## src/rtl/eb3_tx_pkg.sv

```systemverilog
// Shared types and constants for the HDLC transmit frame scheduler.
package eb3_tx_pkg;

    localparam int unsigned CNT_W = 7;

    typedef enum logic [1:0] {
        ST_IDLE = 2'd0,
        ST_SEND = 2'd1,
        ST_TAIL = 2'd2,
        ST_GAP  = 2'd3
    } state_t;

endpackage

```

## src/rtl/rr_arbiter.sv

```systemverilog
// Round-robin arbiter: lowest requesting index at or after the pointer wins;
// the pointer moves past the winner when advance is strobed.
module rr_arbiter #(
    parameter int unsigned NSRC = 2
) (
    input  logic            clk,
    input  logic            reset,
    input  logic [NSRC-1:0] req,
    input  logic            advance,
    output logic [NSRC-1:0] gnt_c
);

    localparam int unsigned PTR_W = (NSRC > 2) ? 2 : 1;

    logic [PTR_W-1:0] ptr;
    logic [PTR_W-1:0] idx_hi;
    logic [PTR_W-1:0] idx_lo;
    logic [PTR_W-1:0] win_idx;
    logic             hit_hi;
    logic             hit_lo;

    // Descending scan leaves the lowest matching index in each candidate.
    always_comb begin
        hit_hi = 1'b0;
        hit_lo = 1'b0;
        idx_hi = '0;
        idx_lo = '0;
        for (int j = NSRC - 1; j >= 0; j--) begin
            if (req[j]) begin
                hit_lo = 1'b1;
                idx_lo = PTR_W'(j);
                if (PTR_W'(j) >= ptr) begin
                    hit_hi = 1'b1;
                    idx_hi = PTR_W'(j);
                end
            end
        end
        win_idx = hit_hi ? idx_hi : idx_lo;
        gnt_c   = '0;
        if (hit_lo) begin
            gnt_c[win_idx] = 1'b1;
        end
    end

    always_ff @(posedge clk or posedge reset) begin
        if (reset) begin
            ptr <= '0;
        end else if (advance && hit_lo) begin
            ptr <= (win_idx == PTR_W'(NSRC - 1)) ? '0 : win_idx + PTR_W'(1);
        end
    end

endmodule

```

## src/rtl/tx_frame_scheduler.sv

```systemverilog
// Grants whole frames from NSRC byte sources to one HDLC framer, with eop hold and flag gap.
// Optional TX_SCHED_STATS_EN adds frame/abort counters.
module tx_frame_scheduler
    import eb3_tx_pkg::*;
#(
    parameter int unsigned NSRC      = 2,
    parameter int unsigned EOP_HOLD  = 40,
    parameter int unsigned GAP_FLAGS = 1
) (
    input  logic              netclk,
    input  logic              reset,
    input  logic              tx_enable,
    input  logic              cfg_flag_idle,
    input  logic [NSRC-1:0]   src_valid,
    input  logic [8*NSRC-1:0] src_data,
    input  logic [NSRC-1:0]   src_last,
    output logic [NSRC-1:0]   src_ready,
    output logic [NSRC-1:0]   src_abort,
    output logic [NSRC-1:0]   grant,
    output logic              busy,
    output logic [7:0]        fr_data_in,
    output logic              fr_data_avail,
    input  logic              fr_consumed,
    output logic              fr_eop,
    output logic              fr_flag_fill,
`ifdef TX_SCHED_STATS_EN
    output logic [15:0]       stat_frames,
    output logic [15:0]       stat_aborts,
`endif
    input  logic              fr_underrun
);

    localparam logic [CNT_W-1:0] HOLD_LD = CNT_W'(EOP_HOLD);
    localparam logic [CNT_W-1:0] GAP_LD  = CNT_W'(GAP_FLAGS * 8);
    localparam state_t           POST_ST = (GAP_FLAGS != 0) ? ST_GAP : ST_IDLE;

    state_t           state;
    state_t           nxt;
    logic [CNT_W-1:0] cnt;
    logic [CNT_W-1:0] cnt_nxt;
    logic [NSRC-1:0]  grant_nxt;
    logic [NSRC-1:0]  rdy_nxt;
    logic [NSRC-1:0]  abt_nxt;
    logic             eop_nxt;
    logic             cons_d;
    logic             und_d;
    logic             cons_rise;
    logic             und_rise;
    logic [NSRC-1:0]  arb_gnt_c;
    logic             arb_adv;
    logic [7:0]       sel_data;
    logic             sel_valid;
    logic             sel_last;

    rr_arbiter #(.NSRC(NSRC)) u_arb (
        .clk     (netclk),
        .reset   (reset),
        .req     (src_valid),
        .advance (arb_adv),
        .gnt_c   (arb_gnt_c)
    );

    // One-hot grant mux; yields zeros when nothing is granted.
    always_comb begin
        sel_data  = '0;
        sel_valid = 1'b0;
        sel_last  = 1'b0;
        for (int i = 0; i < NSRC; i++) begin
            if (grant[i]) begin
                sel_data  = sel_data | src_data[8*i +: 8];
                sel_valid = sel_valid | src_valid[i];
                sel_last  = sel_last | src_last[i];
            end
        end
    end

    assign fr_data_in    = sel_data;
    assign fr_data_avail = (state == ST_SEND) & sel_valid & ~fr_eop;
    assign cons_rise     = fr_consumed & ~cons_d;
    assign und_rise      = fr_underrun & ~und_d;

    always_comb begin
        nxt       = state;
        cnt_nxt   = cnt;
        grant_nxt = grant;
        eop_nxt   = fr_eop;
        rdy_nxt   = '0;
        abt_nxt   = '0;
        arb_adv   = 1'b0;
        case (state)
            ST_IDLE: begin
                if (tx_enable && (|src_valid)) begin
                    grant_nxt = arb_gnt_c;
                    arb_adv   = 1'b1;
                    nxt       = ST_SEND;
                end
            end
            ST_SEND: begin
                // An underrun outranks a byte take in the same cycle.
                if (und_rise) begin
                    abt_nxt   = grant;
                    grant_nxt = '0;
                    cnt_nxt   = GAP_LD;
                    nxt       = POST_ST;
                end else if (cons_rise) begin
                    rdy_nxt = grant;
                    if (sel_last) begin
                        eop_nxt = 1'b1;
                        cnt_nxt = HOLD_LD;
                        nxt     = ST_TAIL;
                    end
                end
            end
            ST_TAIL: begin
                if (cnt <= CNT_W'(1)) begin
                    eop_nxt   = 1'b0;
                    grant_nxt = '0;
                    cnt_nxt   = GAP_LD;
                    nxt       = POST_ST;
                end else begin
                    cnt_nxt = cnt - CNT_W'(1);
                end
            end
            ST_GAP: begin
                if (cnt <= CNT_W'(1)) begin
                    nxt = ST_IDLE;
                end else begin
                    cnt_nxt = cnt - CNT_W'(1);
                end
            end
            default: nxt = ST_IDLE;
        endcase
    end

    always_ff @(posedge netclk or posedge reset) begin
        if (reset) begin
            state        <= ST_IDLE;
            cnt          <= '0;
            grant        <= '0;
            src_ready    <= '0;
            src_abort    <= '0;
            fr_eop       <= 1'b0;
            fr_flag_fill <= 1'b0;
            busy         <= 1'b0;
            cons_d       <= 1'b0;
            und_d        <= 1'b0;
        end else begin
            state        <= nxt;
            cnt          <= cnt_nxt;
            grant        <= grant_nxt;
            src_ready    <= rdy_nxt;
            src_abort    <= abt_nxt;
            fr_eop       <= eop_nxt;
            fr_flag_fill <= (nxt == ST_GAP) | ((nxt == ST_IDLE) & cfg_flag_idle);
            busy         <= (nxt != ST_IDLE);
            cons_d       <= fr_consumed;
            und_d        <= fr_underrun;
        end
    end

`ifdef TX_SCHED_STATS_EN
    logic frame_done;

    assign frame_done = (state == ST_TAIL) && (nxt != ST_TAIL);

    always_ff @(posedge netclk or posedge reset) begin
        if (reset) begin
            stat_frames <= '0;
            stat_aborts <= '0;
        end else begin
            if (frame_done) begin
                stat_frames <= stat_frames + 16'd1;
            end
            if (|abt_nxt) begin
                stat_aborts <= stat_aborts + 16'd1;
            end
        end
    end
`endif

endmodule

```

## config.mk

```make
export PLATFORM = asap7
export DESIGN_NAME = tx_frame_scheduler
export DESIGN_NICKNAME = d
export VERILOG_FILES = /design/src/rtl/eb3_tx_pkg.sv /design/src/rtl/rr_arbiter.sv /design/src/rtl/tx_frame_scheduler.sv
export SDC_FILE = /design/constraint.sdc
export NUM_CORES = 1
export LEC_CHECK = 0
export ABC_AREA = 1
export BUFFER_PORTS_ARGS = -buffer_cell BUFx2_ASAP7_75t_R
export CORE_UTILIZATION = 57
export CORNER = WC
export DETAILED_ROUTE_END_ITERATION = 8
export PLACE_DENSITY = 0.91
export SETUP_SLACK_MARGIN = 2.0
export SYNTH_ARGS = -nofsm -noshare
export SYNTH_HDL_FRONTEND = slang
export SYNTH_HIERARCHICAL = 1
export SYNTH_MINIMUM_KEEP_SIZE = 0
export SYNTH_SLANG_ARGS = --single-unit
```

## constraint.sdc

```tcl
# times in ps, capacitances in fF
create_clock -name netclk -period 950 [get_ports netclk]
set_clock_uncertainty 5 [all_clocks]
set_input_delay 142.5 -clock netclk [delete_from_list [all_inputs] [get_ports netclk]]
set_output_delay 142.5 -clock netclk [all_outputs]
set_load 0.5 [all_outputs]
```

==> metrics.md, run 1 <==
| Metric | Value |
|---|---|
| Pre-antenna DRT Iters | 2 |
| Sequential fraction of the synthesis area | 38.8% |
| Hold Violations, Final | 0 |
| Inserted Clock Buffers | 3 |
| Worst-path cell chain | INVx1, AO22x1, AND3x1, BUFx2 |
| Total length of routed M4 wires | 29 microns |
| M2 wire length | 129 microns |
| Synthesized flop and latch total | 21 |
| Number of setup violations in the final report | 0 |
| Multi-input logic area | 10.6 sq um |
| Nets@finish | 243 |
| Top cells by area, synth | DFFASRHQNx1 (39%), OAI21x1 (6.8%), INVx1 (6.2%) |
| Routed Antenna Nets | 0 |
| Vias | 1467 |
| Clock transition at path regs | 54 ps |
| Die ar. | 63.9 sq um |
| Final TNS setup | 0 ps |
| Power Density | 4610 mW/mm^2 |
| Setup Fix Bufs, Post-CTS | 0 |
| Hold Buf Count CTS | 0 |
| RePlAce Congestion | about 0.48 |
| Count leader, synth | INVx1 |
| Critical Path RT | 803 ps |
| DIE WIDTH | approximately 8.0 microns |
| Vias per inst | around 5.7 |
| DP HPWL | roughly 340 microns |
| Cell taking the most area after synthesis | DFFASRHQNx1 |
| Max VDD drop | 1680 uV |
| Port Buf Inserts | 43 |
| Share of layout cells above drive strength 1 | 36.1% |
| Ant. Diodes | 0 |
| Rel. slew slack | 16.0% |
| Worst hold path class | in -> async |
| Data arrival, critical path | 382 ps |
| Min Hold Slack | 61.8 ps |
| Synth-to-layout area growth | 25.3% |
| Pin count of the biggest net entering global routing | 21 |
| Synth async-reset ratio | 100% |
| CP startpoint | grant[1]$_DFFE_PP0P_ |
| Fin crit period | 529 ps |
| TritonCTS clock tree | built |
| R2R setup slack | 493 ps |
| Startpoint types | flop |
| Register Area | between 7 and 8 sq um |
| Leak | approximately 240 nW |
| Crit path max fanout | 13 |
| Clock buffer depth | 2 |
| Number of placed I/O pins | 44 |
| Max-cap violations | 0 |
| Vias in the first global route | 1503 |
| CTS H-tree lvls | 1 |
| Synth top area share | roughly 39% |
| Yosys cell types | 25 |
| Grt ovf | 0 |
| # clock sinks | 21 |
| Initial core utilization | 60.9% |
| Ys Warns | 33 |
| GRT Total Usage | 7.71% |
| Row count | 21 |
| Critical path class | reg -> out |
| WL per Instance | 1.50 microns |
| Worst skew pair latency | 69 ps |
| Reg-to-reg startpoint | grant[1]$_DFFE_PP0P_ |
| Critical Path End | fr_data_avail |
| Slew Limit Fails | 0 |
| Cell count after synthesis | 153 |
| Slowest cell on crit path | DFFASRHQNx1 |
| Post-synth top cells | INVx1 (29), DFFASRHQNx1 (21), OAI21x1 (12) |
| Die Height | around 8.0 microns |
| First-pass GRT wire length | 645 microns |
| Detailed Route WL | 387 microns |
| Worst-Margin Slew | 269 ps |
| CTS resizes | 0 |
| Max Clk Rate | 1890 MHz |
| Core area | 33.7 sq um |
| Reg2Reg Depth | 7 |
| Top_reg_cell synth | DFFASRHQNx1 |
| Unrepaired setup endpoints after global routing | no |
| Syn avg cell area | about 0.13 sq um |
| # fillers | 170 |
| CP max stage delay | about 120 ps |
| DR WL M3 | about 190 microns |
| Reg2reg end | cnt[5]$_DFFE_PP0P_ |
| Setup crit end kind | output pin |
| Starting DRT DRC Count | 14 |
| Final Cycle Share | 55.7% |
| Run status | complete, no violations |
| DRC | 0 |
| Root Driver | BUFx2 |
| Mapped Area | 20.5 sq um |
-- logic make-up after synthesis --
| kind of cell | synth area share, % |
|---|---|
| other | 0.427 |
| buffers and inverters | 9.10 |
| and+or+nand+nor | 28.7 |
| DFF | 38.8 |
| xor gates and xnor gates | 1.56 |
| AOI/OAI and AO/OA | 21.4 |
-- worst max-delay path: cells and delay by family, from the launching register on --
family / cells / cell delay, ps
DFF: 1 / 121
buffers and inverters: 2 / 102
AOI/OAI and AO/OA: 1 / 53
and+or+nand+nor: 1 / 36
-- routing by layer --
layer / global-route usage, % / vias up / share of wire, %
M4: 2.45 / 35 / 7.5
M7: 0 / - / 0
M3: 16.0 / 74 / 50
M6: 0 / 0 / 0
M1: - / 586 / -
M2: 15.7 / 772 / 33
M5: 3.75 / 0 / 8.5
-- layout make-up --
cell class	instances	area share [%]
tie	21	3.58
tap	42	4.77
inverter	33	5.85
timing repair buffer	44	12.5
clock buffer	4	1.14
sequential	21	31.0
multi-input combinational	93	41.2
-- where the power goes --
part,internal (mW),leakage [nW],switching [mW]
combinational,0.0319,185,0.0402
clock,0.00334,3.77,0.00592
sequential,0.0274,46.2,0.00942
total,0.0626,235,0.0556
-- worst min path at each step --
stage	endpoint	slack, ps	cells past startpoint	start
6_report	u_arb/ptr$_DFFE_PP0P_	62	2	reset
5_1_grt	u_arb/ptr$_DFFE_PP0P_	57	2	reset
4_1_cts	u_arb/ptr$_DFFE_PP0P_	60	2	reset
3_5_place_dp	fr_eop$_DFFE_PP0P_	110	2	fr_eop$_DFFE_PP0P_
3_3_place_gp	fr_eop$_DFFE_PP0P_	110	2	fr_eop$_DFFE_PP0P_
2_1_floorplan	src_ready[0]$_DFF_PP0_	113	2	grant[0]$_DFFE_PP0P_
-- per-stage QoR --
stage	instance area [sq um]	power, mW	util (%)	setup WS [ps]	cells
after floorplan	21.3	0.0986	-	539	172
after global placement	25.4	0.108	75.4	471	254
after detailed placement	25.4	0.110	75.4	460	254
after CTS	25.7	0.119	76.3	421	258
after global routing	25.7	0.124	76.3	405	258
final	25.7	0.118	76.3	421	258
-- state kept, by name (all words and copies together), names as in the netlist --
name / count
u_arb/ptr: 1
cnt: 7
src_ready: 2
src_abort: 2
fr_flag_fill: 1
busy: 1
grant: 2
und_d: 1
state: 2
fr_eop: 1
cons_d: 1
-- cells in the final DEF (no fill, tap or decap), types with 5 or more instances in the layout --
cell          n
AND2x2        9
AND3x1        5
AO21x1        5
AO22x1        9
AOI21x1       6
BUFx2        48
DFFASRHQNx1  21
INVx1        29
NAND2x1      10
NAND2x2       6
NOR2x1       11
OAI21x1      12
TIEHIx1      21
(Power assumes the default switching activity.)
==> inputs of run 2 (changes only) <==
- CORE_UTILIZATION: 57 -> 53
- PLACE_DENSITY: 0.91 -> 0.86
- clock period: 950 -> 507 ps (I/O delays scaled with it)
==> run 2 against run 1 <==
Core utilization fell by 4.5 points. First-iteration DRC count rose to 3.1 times the previous value. Non-clock buffer count rose by 4. Wire length fell by 4.7%. Total power rose by 95%. Sequential share of layout area fell by 0.65 points. Flip-flop and latch count did not move. Setup slack got worse by 380 ps.
==> metrics.md, run 2 (same netlist as run 1, synthesis figures left out) <==
| Metric | Value |
|---|---|
| Final Cycle Share | around nine tenths |
| Vias in the first global route | 1440 |
| DIE WIDTH | between 8 and 9 microns |
| Register name with the most flops | cnt |
| # fillers | around 200 |
| Starting DRT DRC Count | 43 |
| Clock transition at path regs | 56 ps |
| DRC | 0 |
| Run status | complete, no violations |
| Initial core utilization | 56.1% |
| Largest register FFs | 7 |
| Startpoint types | flop |
| CTS H-tree lvls | 1 |
| WL per Instance | 1.40 microns |
| Row count | 22 |
| CP max stage delay | approximately 120 ps |
| Nets@finish | 247 |
| Setup crit end kind | output pin |
| Detailed Route WL | 369 microns |
| Worst skew pair latency | roughly 70 ps |
| Reg2Reg Depth | 8 |
| Root Driver | BUFx2 |
| RePlAce Congestion | 0.489 |
| Final TNS setup | 0 ps |
| Slowest cell on crit path | DFFASRHQNx1 |
| Leak | 245 nW |
| Vias | 1462 |
| CP dominant cell by count | BUFx2 |
| Setup ws final | about 43 ps |
| TritonCTS clock tree | built |
| Core area | 36.6 sq um |
| Worst-Margin Slew | 257 ps |
| Clock buffer depth | 2 |
| Rel. slew slack | 19.8% |
| Max Clk Rate | 2150 MHz |
| Combinational share of power | 59.7% |
| Register Area | 7.96 sq um |
| Placed cells | 257 |
| Sw Ratio | 45.5% |
| Vias per inst | 5.54 |
| Hold Crit Depth | 3 |
| Post-route insts no fill | 264 |
| First-pass GRT wire length | 607 microns |
| Die ar. | around 68 sq um |
| Pin count of the biggest net entering global routing | 21 |
| Data arrival, critical path | ~380 ps |
| Int Pwr | 125 uW |
| Clock share of power | 10.0% |
| Critical Path RT | 426 ps |
| Crit path buf inv count | 3 |
| Slew Limit Fails | 0 |
| Max VDD drop | 3460 uV |
| Synth-to-layout area growth | 28.0% |
| Hold worst-path end | fr_flag_fill$_DFF_PP0_ |
| Worst-path cell chain | INVx1, BUFx2, AO22x1, AND3x1, BUFx2 |
| Reg2reg end | cnt[2]$_DFFE_PP0P_ |
| Number of placed I/O pins | 44 |
| Most frequent cells in the layout | BUFx2 (50), INVx1 (29), DFFASRHQNx1 (21), TIEHIx1 (21), OAI21x1 (12) |
| Power Density | 8800 mW/mm^2 |
| Multi-input logic area | 10.6 sq um |
| Hold Violations, Final | 0 |
| Worst Min Path Start | cfg_flag_idle |
| Reg-to-reg startpoint | cons_d$_DFF_PP0_ |
| Grt ovf | 0 |
| Crit path max fanout | 12 |
| R2R setup slack | 68 ps |
| Ant. Diodes | 0 |
| Die Height | 8.22 microns |
| Total chip power | 231 uW |
| Critical path class | reg -> out |
| Port Buf Inserts | 43 |
| Number of setup violations in the final report | 0 |
| Sw power | around 110 uW |
| Unrepaired setup endpoints after global routing | no |
| Share of layout cells above drive strength 1 | 37.3% |
| Worst hold path class | in -> reg |
| Max-cap violations | 0 |
| Fin crit period | 464 ps |
| Pre-antenna DRT Iters | 2 |
| Crit-path leading delay family | flip-flops |
| Inserted Clock Buffers | 3 |
| # clock sinks | 21 |
| DP HPWL | 303 microns |
| Setup Fix Bufs, Post-CTS | 0 |
| Setup WS pre-CTS | 74.6 ps |
| Flop pwr share | 30.3% |
| GRT Total Usage | 6.89% |
| Leading cell type in the layout, fill and taps excluded | BUFx2 |
| Routed Antenna Nets | 0 |
==> run 2: changes by cell type in the layout (fill, tap and decap cells not counted) <==
| cell | previous run | this run |
|---|---|---|
| BUFx10 | 0 | 1 |
| BUFx6f | 0 | 1 |
| BUFx2 | 48 | 50 |
==> run 2: final cells by class <==
class,count,share of cell area (%)
tie,21,3.50
timing repair buffer,48,13.6
tap,44,4.89
clock buffer,4,1.61
inverter,33,5.72
multi-input combinational,93,40.3
sequential,21,30.3
==> run 2: worst max-delay path by stage <==
stage | startpoint | slack [ps] | cells after the start | endpoint
floorplan | cnt[1]$_DFFE_PP0P_ | 116 | 6 | cnt[0]$_DFFE_PP0P_
global placement | cnt[1]$_DFFE_PP0P_ | 77 | 6 | cnt[3]$_DFFE_PP0P_
detailed placement | cons_d$_DFF_PP0_ | 75 | 8 | cnt[2]$_DFFE_PP0P_
CTS | grant[1]$_DFFE_PP0P_ | 39 | 5 | fr_data_avail
global route | grant[1]$_DFFE_PP0P_ | 25 | 5 | fr_data_avail
finish | grant[1]$_DFFE_PP0P_ | 43 | 5 | fr_data_avail
==> run 2: power groups by stage <==
stage	Clock (mW)	Sequential, mW	Combinational, mW
after detailed placement	0	0.0707	0.138
final	0.0232	0.0699	0.138
after floorplan	0	0.0682	0.116
after CTS	0.0234	0.0699	0.139
after global placement	0	0.0707	0.137
after global routing	0.0244	0.0710	0.146
==> run 2: metrics by stage <==
step / instance area, sq um / hold slack [ps] / utilization, %
floorplan: 21.3 / 49.0 / -
global placement: 25.6 / 77.4 / 70.0
detailed placement: 25.6 / 77.8 / 70.0
CTS: 26.2 / 16.8 / 71.8
global route: 26.2 / 14.0 / 71.8
finish: 26.2 / 18.3 / 71.8
==> run 2: timing repair <==
item | CTS | global route
hold endpoints to repair | 3 | 0
gates resized for setup | 0 | 0
hold buffers | 3 | 0
==> run 2: metal layers <==
metal / GRT usage (%) / wire length (microns) / up-vias
M3: 13.4 / 172 / 78
M5: 3.67 / 37 / 0
M1: - / - / 594
M2: 14.7 / 129 / 757
M6: 0 / 0 / 0
M4: 2.15 / 30 / 33
M7: 0 / 0 / -
==> run 2: worst reg2reg max path, stage by stage, from the launching register on <==
cell	delay, ps
DFFASRHQNx1	111
NAND2x2	39
NOR3x1	31
INVx1	22
NAND2x1	19
OAI21x1	85
BUFx6f	68
NAND2x1	22
OAI21x1	14
==> inputs of run 3 (changes only) <==
- CORE_UTILIZATION: 53 -> 52
- PLACE_DENSITY: 0.86 -> 0.85
- SYNTH_HIERARCHICAL: 1 -> default
- SYNTH_MINIMUM_KEEP_SIZE: 0 -> default
==> run 3 against run 2 <==
Flip-flop and latch count is the same. Total power shrank 9.7%. Design area shrank 4.9%. Sequential power shrank 0.7%. Wire length grew 0.81%. Largest power group unchanged.
==> metrics.md, run 3 <==
| Metric | Value |
|---|---|
| Port Buf Inserts | 43 |
| Synth top area share | 41.3% |
| Nets@finish | ~240 |
| DIE WIDTH | 8.09 microns |
| RePlAce Congestion | about 0.59 |
| Run status | complete, no violations |
| Setup crit end kind | output pin |
| Fin area | 24.9 sq um |
| Unrepaired setup endpoints after global routing | no |
| Total chip power | ~210 uW |
| Int Pwr | around 110 uW |
| Sequential fraction of the synthesis area | 41.3% |
| Fin crit period | 468 ps |
| Ant. Diodes | 0 |
| Data arrival, critical path | roughly 390 ps |
| Leak | 230 nW |
| Sw Ratio | 46.9% |
| Slowest cell on crit path | DFFASRHQNx1 |
| Hold Crit Depth | 3 |
| Setup WS pre-CTS | 67.9 ps |
| Critical Path RT | 426 ps |
| Final Util | 69.4% |
| Initial core utilization | 53.7% |
| Hold Violations, Final | 0 |
| Critical path class | reg -> out |
| Mapped Area | 19.3 sq um |
| Final Cycle Share | around 92% |
| Core area | 35.9 sq um |
| DRC | 0 |
| Synthesized flop and latch total | 21 |
| Worst skew pair latency | about 69 ps |
| Routed Antenna Nets | 0 |
| Starting DRT DRC Count | 19 |
| Synth async-reset ratio | 100% |
| Power Density | 8360 mW/mm^2 |
| Max Clk Rate | 2140 MHz |
| Adder-cell share of the synthesized area | 0% |
| Die ar. | 65.4 sq um |
| Post-synth top cells | INVx1 (23), DFFASRHQNx1 (21), NAND2x1 (20) |
| Leading cell type in the layout, fill and taps excluded | BUFx2 |
| Simple-gate area share of the yosys netlist | 26.8% |
| Crit-path leading delay family | flip-flops |
| CP dominant cell by count | BUFx2 |
| TritonCTS clock tree | built |
| Detailed Route WL | 372 microns |
| Setup ws final | 39.3 ps |
| Synth-to-layout area growth | 29.3% |
| DP HPWL | roughly 310 microns |
| Vias in the first global route | 1450 |
| Crit path buf inv count | 3 |
| Top cells by area, synth | DFFASRHQNx1 (41%), NAND2x1 (9.1%), OAI21x1 (9.1%) |
| Pin count of the biggest net entering global routing | 22 |
| Number of placed I/O pins | 44 |
| Top_reg_cell synth | DFFASRHQNx1 |
| Root Driver | BUFx2 |
| Post-route insts no fill | approximately 250 |
| Inserted Clock Buffers | 3 |
| Reg-to-reg startpoint | cnt[2]$_DFFE_PP0P_ |
| Largest register FFs | 7 |
| Post-synthesis compound-gate area fraction | 21.4% |
| First-pass GRT wire length | 649 microns |
| GRT Total Usage | 7.65% |
| Min Hold Slack | 19.4 ps |
| Worst-Margin Slew | 268 ps |
| Post-synthesis xor/xnor area fraction | 1.66% |
| Cell taking the most area after synthesis | DFFASRHQNx1 |
| Clock transition at path regs | 52 ps |
| Yosys cell types | 25 |
| Crit path max fanout | 12 |
| Placed cell areas | 24.5 sq um |
| Vias | about 1400 |
| Cell count after synthesis | 138 |
| Share of layout cells above drive strength 1 | 31.7% |
| Sw power | approximately 98 uW |
| Worst Min Path Start | cfg_flag_idle |
| Ys Warns | 1 |
| Syn avg cell area | between 0.1 and 0.15 sq um |
| Register name with the most flops | cnt |
| CP max stage delay | around 120 ps |
| Largest family of logic cells by synthesized area | simple AND/OR/NAND/NOR gates |
| Count leader, synth | INVx1 |
| Pre-antenna DRT Iters | 2 |
| Slew Limit Fails | 0 |
| Number of setup violations in the final report | 0 |
| Clock buffer depth | 2 |
| Die Height | 8.09 microns |
| # clock sinks | 21 |
| Max-cap violations | 0 |
| Rel. slew slack | 16.3% |
| Clock share of power | between 8 and 9% |
| Startpoint types | flop |
| Flop pwr share | approximately 33% |
| Worst hold path class | in -> reg |
| Placed cells | between 200 and 250 |
| Row count | 22 |
| WL per Instance | 1.48 microns |
| Vias per inst | 5.73 |
| Grt ovf | 0 |
| Most frequent cells in the layout | BUFx2 (54), INVx1 (23), DFFASRHQNx1 (21), TIEHIx1 (21), NAND2x1 (20) |
| Reg2Reg Depth | 6 |
| CTS resizes | 0 |
| R2R setup slack | 63 ps |
| Reg2reg end | cnt[6]$_DFFE_PP0P_ |
| Worst-path cell chain | INVx1, BUFx2, AO22x1, AND3x1, BUFx2 |
| Combinational share of power | 58.4% |
| Max VDD drop | 2480 uV |
| Hold worst-path end | fr_flag_fill$_DFF_PP0_ |
| Final TNS setup | 0 ps |
| CTS H-tree lvls | 1 |
## run 3: final cells by class
cell class,instances,area [sq um]
fill,208,11.0
multi-input combinational,86,9.61
sequential,21,7.96
timing repair buffer,50,3.65
tap,44,1.28
inverter,26,1.24
tie,21,0.919
clock buffer,4,0.292
## run 3: how the worst max path moves through the flow
stage,from,to,cells past startpoint
after detailed placement,cnt[2]$_DFFE_PP0P_,cnt[4]$_DFFE_PP0P_,6
after floorplan,cnt[2]$_DFFE_PP0P_,cnt[1]$_DFFE_PP0P_,6
final,grant[1]$_DFFE_PP0P_,fr_data_avail,5
after global routing,grant[1]$_DFFE_PP0P_,fr_data_avail,5
after global placement,cnt[2]$_DFFE_PP0P_,cnt[0]$_DFFE_PP0P_,6
after CTS,grant[1]$_DFFE_PP0P_,fr_data_avail,5
## run 3: cells by family after synthesis
logic type | after synthesis
xor+xnor | 2
flops | 21
buf+inv | 30
compound gates | 35
other cells | 1
simple gates | 49
## run 3: power groups by stage
stage | clock [mW] | combinational [mW] | sequential (mW)
global route | 0.0190 | 0.129 | 0.0706
finish | 0.0173 | 0.122 | 0.0694
detailed placement | 0 | 0.123 | 0.0705
CTS | 0.0179 | 0.123 | 0.0694
floorplan | 0 | 0.101 | 0.0685
global placement | 0 | 0.120 | 0.0700
## run 3: per-layer routing
layer	GRT usage [%]	up-vias	wire length, microns
M7	0	-	0
M6	0	0	0
M5	3.21	0	14
M4	2.43	18	50
M3	15.6	109	185
M2	16.2	749	123
M1	-	567	-
## run 3: repair_timing
action                                  4_1_cts  5_1_grt
endpoints found under the setup margin        0        0
hold buffers                                  2        0
endpoints found under the hold margin         2        0
setup buffers                                 0        0
## run 3: worst register-to-register path, stage by stage (launching register included)
cell,delay (ps)
DFFASRHQNx1,140
NAND3x2,53
NOR2x1,43
AOI21x1,28
OAI21x1,44
BUFx2,72
OAI21x1,30
